[config.mk]
export PLATFORM = ihp-sg13g2
export DESIGN_NAME = sr_pulse_sequencer
export DESIGN_NICKNAME = d
export VERILOG_FILES = /design/src/rtl/sr_pulse_sequencer.sv
export SDC_FILE = /design/constraint.sdc
export NUM_CORES = 1
export LEC_CHECK = 0
export ABC_AREA = 1
export BUFFER_PORTS_ARGS = -buffer_cell sg13g2_buf_2
export CORE_MARGIN = 20
export CORE_UTILIZATION = 49
export DETAILED_ROUTE_END_ITERATION = 8
export PLACE_DENSITY = 0.87
export SETUP_SLACK_MARGIN = 0.02
export SLEW_MARGIN = 0
export SYNTH_ARGS = -nofsm -noshare
export SYNTH_HDL_FRONTEND = slang
export SYNTH_SLANG_ARGS = --single-unit
[constraint.sdc]
create_clock -name clk -period 1.05 [get_ports clk]
set_clock_uncertainty 0.05 [all_clocks]
set_input_delay 0.105 -clock clk [delete_from_list [all_inputs] [get_ports clk]]
set_output_delay 0.105 -clock clk [all_outputs]
set_load 0.005 [all_outputs]
[src/rtl/sr_pulse_sequencer.sv]
// sr_pulse_sequencer: command front-end for a NAND-based SR flip-flop stage.
// Turns set/reset commands into timed, mutually exclusive S/R pulses and
// checks the Q/Q_BAR feedback after each pulse.
//
// Ports:
//   clk, rst_n         rising-edge clock, asynchronous active-low reset
//   cmd_valid/ready    command handshake (cmd_ready registered)
//   cmd_op[1:0]        00 nop, 01 set, 10 reset, 11 toggle/illegal
//   S, R               registered drives to the flip-flop, never both high
//   q_fb, q_bar_fb     flip-flop feedback
//   done, err          one-cycle completion / failure pulses (coincident)
//   err_cnt[CNT_W-1:0] saturating count of err pulses
//
// Optional feature: define SR_SEQ_TOGGLE_EN to make op 11 a toggle that
// runs as a set when q_fb=0, a reset when q_fb=1, and is rejected as
// illegal when q_fb==q_bar_fb at accept. Undefined: op 11 is illegal.

module sr_pulse_sequencer #(
    parameter int PULSE_CYCLES = 4,
    parameter int GAP_CYCLES   = 2,
    parameter int CNT_W        = 8
) (
    input  logic             clk,
    input  logic             rst_n,
    input  logic             cmd_valid,
    output logic             cmd_ready,
    input  logic [1:0]       cmd_op,
    output logic             S,
    output logic             R,
    input  logic             q_fb,
    input  logic             q_bar_fb,
    output logic             done,
    output logic             err,
    output logic [CNT_W-1:0] err_cnt
);

    typedef enum logic [1:0] {
        IDLE,
        DRIVE,
        CHECK,
        GAP
    } state_t;

    // Resolved meaning of a command once it has been accepted.
    typedef enum logic [1:0] {
        K_NOP,
        K_SET,
        K_RST,
        K_ILL
    } kind_t;

    localparam int PW = (PULSE_CYCLES > 1) ? $clog2(PULSE_CYCLES) + 1 : 1;
    localparam int GW = (GAP_CYCLES > 1) ? $clog2(GAP_CYCLES) + 1 : 1;

    localparam logic [PW-1:0] PULSE_LAST = PW'(PULSE_CYCLES - 1);
    localparam logic [GW-1:0] GAP_LAST   =
        GW'((GAP_CYCLES > 0) ? GAP_CYCLES - 1 : 0);

    state_t          state;
    kind_t           kind;
    kind_t           acc_kind;
    logic [PW-1:0]   pulse_cnt;
    logic [GW-1:0]   gap_cnt;
    logic            chk_fail;
    logic            accept;

    assign accept = cmd_valid & cmd_ready;

    // Decode of the incoming op; only consulted on the accept edge.
    always_comb begin
        acc_kind = K_ILL;
        case (cmd_op)
            2'b00:   acc_kind = K_NOP;
            2'b01:   acc_kind = K_SET;
            2'b10:   acc_kind = K_RST;
            default: begin
`ifdef SR_SEQ_TOGGLE_EN
                // Toggle needs a trustworthy current state to invert.
                if (q_fb == q_bar_fb)
                    acc_kind = K_ILL;
                else if (q_fb)
                    acc_kind = K_RST;
                else
                    acc_kind = K_SET;
`else
                acc_kind = K_ILL;
`endif
            end
        endcase
    end

    // Feedback check; q_fb==q_bar_fb fails both polarities by construction.
    always_comb begin
        chk_fail = 1'b0;
        case (kind)
            K_SET:   chk_fail = !(q_fb && !q_bar_fb);
            K_RST:   chk_fail = !(!q_fb && q_bar_fb);
            K_ILL:   chk_fail = 1'b1;
            default: chk_fail = 1'b0;
        endcase
    end

    always_ff @(posedge clk or negedge rst_n) begin
        if (!rst_n) begin
            state     <= IDLE;
            kind      <= K_NOP;
            pulse_cnt <= '0;
            gap_cnt   <= '0;
            cmd_ready <= 1'b0;
            S         <= 1'b0;
            R         <= 1'b0;
            done      <= 1'b0;
            err       <= 1'b0;
            err_cnt   <= '0;
        end else begin
            done <= 1'b0;
            err  <= 1'b0;
            case (state)
                IDLE: begin
                    if (accept) begin
                        cmd_ready <= 1'b0;
                        kind      <= acc_kind;
                        pulse_cnt <= PULSE_LAST;
                        if (acc_kind == K_SET) begin
                            S     <= 1'b1;
                            R     <= 1'b0;
                            state <= DRIVE;
                        end else if (acc_kind == K_RST) begin
                            S     <= 1'b0;
                            R     <= 1'b1;
                            state <= DRIVE;
                        end else begin
                            // nop and illegal ops report on the next edge.
                            S     <= 1'b0;
                            R     <= 1'b0;
                            state <= CHECK;
                        end
                    end else begin
                        // Also raises ready on the first edge after reset.
                        cmd_ready <= 1'b1;
                    end
                end

                DRIVE: begin
                    if (pulse_cnt == '0) begin
                        S     <= 1'b0;
                        R     <= 1'b0;
                        state <= CHECK;
                    end else begin
                        pulse_cnt <= pulse_cnt - 1'b1;
                    end
                end

                CHECK: begin
                    done <= 1'b1;
                    err  <= chk_fail;
                    if (chk_fail && (err_cnt != '1))
                        err_cnt <= err_cnt + 1'b1;
                    if (GAP_CYCLES == 0) begin
                        cmd_ready <= 1'b1;
                        state     <= IDLE;
                    end else begin
                        gap_cnt <= GAP_LAST;
                        state   <= GAP;
                    end
                end

                GAP: begin
                    if (gap_cnt == '0) begin
                        cmd_ready <= 1'b1;
                        state     <= IDLE;
                    end else begin
                        gap_cnt <= gap_cnt - 1'b1;
                    end
                end

                default: begin
                    S     <= 1'b0;
                    R     <= 1'b0;
                    state <= IDLE;
                end
            endcase
        end
    end

endmodule

After elaboration in Yosys (flattened, before gate mapping):

Cells that the tools add are included.

* register bits: 22
* input bits: 7
* output and inout port bits: 13
* logic and storage cells: 77

* add/subtract/negate cells: 3
* eq/ne operators: 16
* mux-type cells: 26
* bitwise logic cells: 1
* reduce and logical (&&, ||, !) cells: 21

Operator list (count)
* $eq 2x2->1 const B: 6
* $mux 2: 6
* $mux 1: 10
* $ne 2x2->1 const B: 5
* $reduce_and 3->1: 3
* $add 8x1->8 const B: 1
* $eq 2x1->1 const B: 4
* $ne 8x8->1 const B: 1
* $pmux 2 s4: 1
* $reduce_and 2->1: 4
* $logic_not 2->1: 3
* $mux 3: 2
* $pmux 1 s2: 3
* $pmux 2 s3: 1
* $pmux 3 s2: 1
* $reduce_bool 2->1: 3
* $logic_not 1->1: 4
* $pmux 2 s2: 1
* $logic_and 1x1->1: 3
* $logic_not 3->1: 1
* $pmux 1 s3: 1
* $sub 3x1->3 const B: 1
* $sub 2x1->2 const B: 1
* $and 1x1->1: 1

Depth between registers and ports, before layout:

* depth after elaboration: 7
* depth in mapped cells: 8

Worst setup path after synthesis:

No wires, ideal clock.

* path kind: register to register
* start: register err_cnt[0]
* end: register err_cnt[5]
* data arrival time: 876 ps
* data required time: 881 ps
* slack: 5 ps
* cell stages (with the launch flop): 7
* clock period less this slack: 1045 ps
* path through: dfrbpq_1 nand2_2 nor3_2 nand4_1 nand2_2 nand2_1 nand2_1

* word-level cells in the longest chain between the ends: 3

RTL lines
* from (decl): line 34 `output logic [CNT_W-1:0] err_cnt`
* from (signal assigned): line 158 `err_cnt <= err_cnt + 1'b1;`
* branches (longest 3 deep; another with $add 8x1->8)

Several ways; the timed one is not identified.
A chain may end at the register's enable or synchronous reset.

Final worst setup path:

* start: register err_cnt[1]
* end: register err_cnt[1]

Same word-level chain as after synthesis.

==> flow_summary.json <==
{
  "dpl.hpwl_um": 2661,
  "p_int_mw": 1.978,
  "slew_viol_final": 0,
  "hold_class": "in2reg",
  "nets": 174,
  "crit_fanout": 4,
  "antenna_left": 0,
  "overflow": 0,
  "dieWidth_um": 102.5,
  "grt_pass1_vias": 924,
  "synth_fp_nets": 133,
  "clockRootBuffer": "buf_2",
  "drt-initial-drc-count": 74,
  "cts_tree": "done",
  "hold_viol": 0,
  "setup_ws_ps": 68.92,
  "timing.final.crit_period_ps": 981.1,
  "fp-row-count": 15,
  "worstPathRequired_ps": 1090,
  "ys_seq_elements": 22,
  "cp-end-kind": "flop",
  "startpoint_type": "flop",
  "min_period_over_period_pct": 93.44,
  "path_clk_slew_ps": 70,
  "ys_warn_count": 1,
  "place_ws_ps": 17.62,
  "crit_arrival_ps": 1020,
  "diodes": 0,
  "p_switching_uw": 753.2,
  "ir_worst_vdd_mv": 9.413,
  "drc_errors": 0,
  "numClockSinks": 22,
  "place_congestion": 0.5047,
  "syn_inst": 126,
  "powerDensity_mw_per_mm2": 1202,
  "avgSynthCellArea_sq_um": 15.19,
  "hold_ws_ps": 34.66,
  "clk_latency_ps": 200,
  "wl_per_cell_um": 20.98,
  "synth_ff_type": "dfrbpq_1",
  "grt_util_all_layers_pct": 5.010,
  "synth_area_sq_mm": 0.001914,
  "drive_above_1_share_pct": 21.56,
  "grt_pass1_wl_um": 5760,
  "core_region_area_sq_mm": 0.003511,
  "drv_fanout": 0,
  "clockPowerShare_pct": 10.2,
  "max_freq_mhz": 1019,
  "tns_ps": 0,
  "p_leak_nw": 85.62,
  "yosysMostFrequentCell": "nand2_1",
  "die_h_um": 102.5,
  "htreeDepth": 2,
  "yosys-top-cells-area": "dfrbpq_1 (56%), nand2_1 (9.1%), nor2_1 (7.2%), inv_1 (5.7%), a21oi_1 (4.3%)",
  "antenna_found_initial": 0,
  "grt_max_degree": 9,
  "cts_buffers": 5,
  "critical_path_class": "reg2reg",
  "vias": 943,
  "swShare_pct": 27.57,
  "setup-violations-final": 0,
  "outcome": "completed",
  "wirelength_um": 3504,
  "initial_utilization_pct": 54.52,
  "first_pass_iters": 4,
  "power_frac_seq_pct": 60.8,
  "tap_cells": 0,
  "area_delta_synth_final_pct": 18.67,
  "num_io_pins": 20,
  "netlist_top_cells_count": "nand2_1 (24), dfrbpq_1 (22), inv_1 (20)",
  "die_area_sq_mm": 0.01051,
  "cts_buffer_depth": 2,
  "port_buffers": 19,
  "p_total_mw": 2.731,
  "comb_power_share_pct": 29.0,
  "yosysTopAreaCell": "dfrbpq_1",
  "yosysSeqAreaShare_pct": 56.30,
  "rsz0062_at_grt": "yes",
  "slew-limit-headroom_pct": 90.74,
  "synth_cell_types": 18,
  "worst_pin_slew_ps": 232.1,
  "via_per_inst": 5.647,
  "maxCapViolCount": 0,
  "yosysTopAreaCellShare_pct": 56.30
}
-- through the flow --
stage / util, % / cells / instance area, sq um
floorplan: - / 126 / 1918
global placement: 61.81 / 156 / 2170
detailed placement: 61.81 / 156 / 2170
CTS: 63.82 / 164 / 2241
global route: 64.70 / 167 / 2272
finish: 64.70 / 167 / 2272
-- cell usage in the layout, fill, tap and decap left out, drive strengths merged --
cell type	netlist	final
nor2	19	19
nand3b	2	2
xnor2	1	1
dfrbpq	22	22
nor2b	4	4
nand3	5	5
inv	20	22
xor2	2	2
nor3	2	2
buf	0	39
and2	1	1
nand4	2	2
a21oi	10	10
nand2b	2	2
o21ai	8	8
nand2	26	26
-- path summary, 6_finish.rpt --
check	depth (start not counted)	to	from	slack (ps)
min	3	kind[0]	cmd_op[0]	30
max in group asynchronous	2	err_cnt[0]	rst_n	570
max	7	err_cnt[1]	err_cnt[1]	70
min in group asynchronous	1	pulse_cnt[0]	rst_n	80
min reg2reg	2	pulse_cnt[2]	pulse_cnt[2]	230
max reg2reg	7	err_cnt[1]	err_cnt[1]	70
-- power by group through the flow --
stage / Combinational [mW] / Sequential (mW) / Clock [mW]
6_report: 0.793 / 1.66 / 0.278
5_1_grt: 0.902 / 1.68 / 0.318
4_1_cts: 0.755 / 1.67 / 0.288
3_5_place_dp: 0.749 / 1.69 / 0
3_3_place_gp: 0.712 / 1.67 / 0
2_1_floorplan: 0.453 / 1.66 / 0
-- sequential cells by signal (all words and copies together) (netlist names) --
name and flops:
pulse_cnt 3, state 2, gap_cnt 2, R 1, cmd_ready 1, done 1
err_cnt 8, S 1, kind 2, err 1
-- routing by layer --
layer | wire length, um | vias up | global-route usage (%)
Metal4 | 121 | 0 | 0
Metal1 | - | 494 | -
Metal2 | 1906 | 424 | 12.99
Metal3 | 1477 | 25 | 7.729
Metal5 | 0 | - | 0
-- final cells by class --
class                   instances  area (sq um)
flip-flops and latches         22          1085
clock inverters                 2         10.89
multi-input cells              84         727.6
inverters                      20         108.9
fillers                       195          1239
clock buffers                   5         45.36
repair buffers                 34         293.9
-- worst max-delay path, cell delays in order (launching register included) --
cell	delay (ps)
dfrbpq_2	210
nand2_2	80
nor3_2	90
nand4_1	120
buf_4	120
buf_1	80
nand3_1	50
nand2_1	60
-- cell families (layout without fill, tap and decap cells) --
logic type / after synthesis / count (layout) / share of synthesized area (%)
AND/OR/NAND/NOR: 63 / 63 / 26.92
buffers and inverters: 20 / 61 / 5.687
flip-flops: 22 / 22 / 56.30
XOR/XNOR: 3 / 3 / 2.275
AO/OA/AOI/OAI: 18 / 18 / 8.815
-- what timing repair did --
item,CTS,global route
setup endpoints to repair,6,14
setup buffers,1,3
resized for setup,0,5
hold buffers,0,0
gates cloned,0,0
Note: power is estimated with default switching activity, not from simulation.
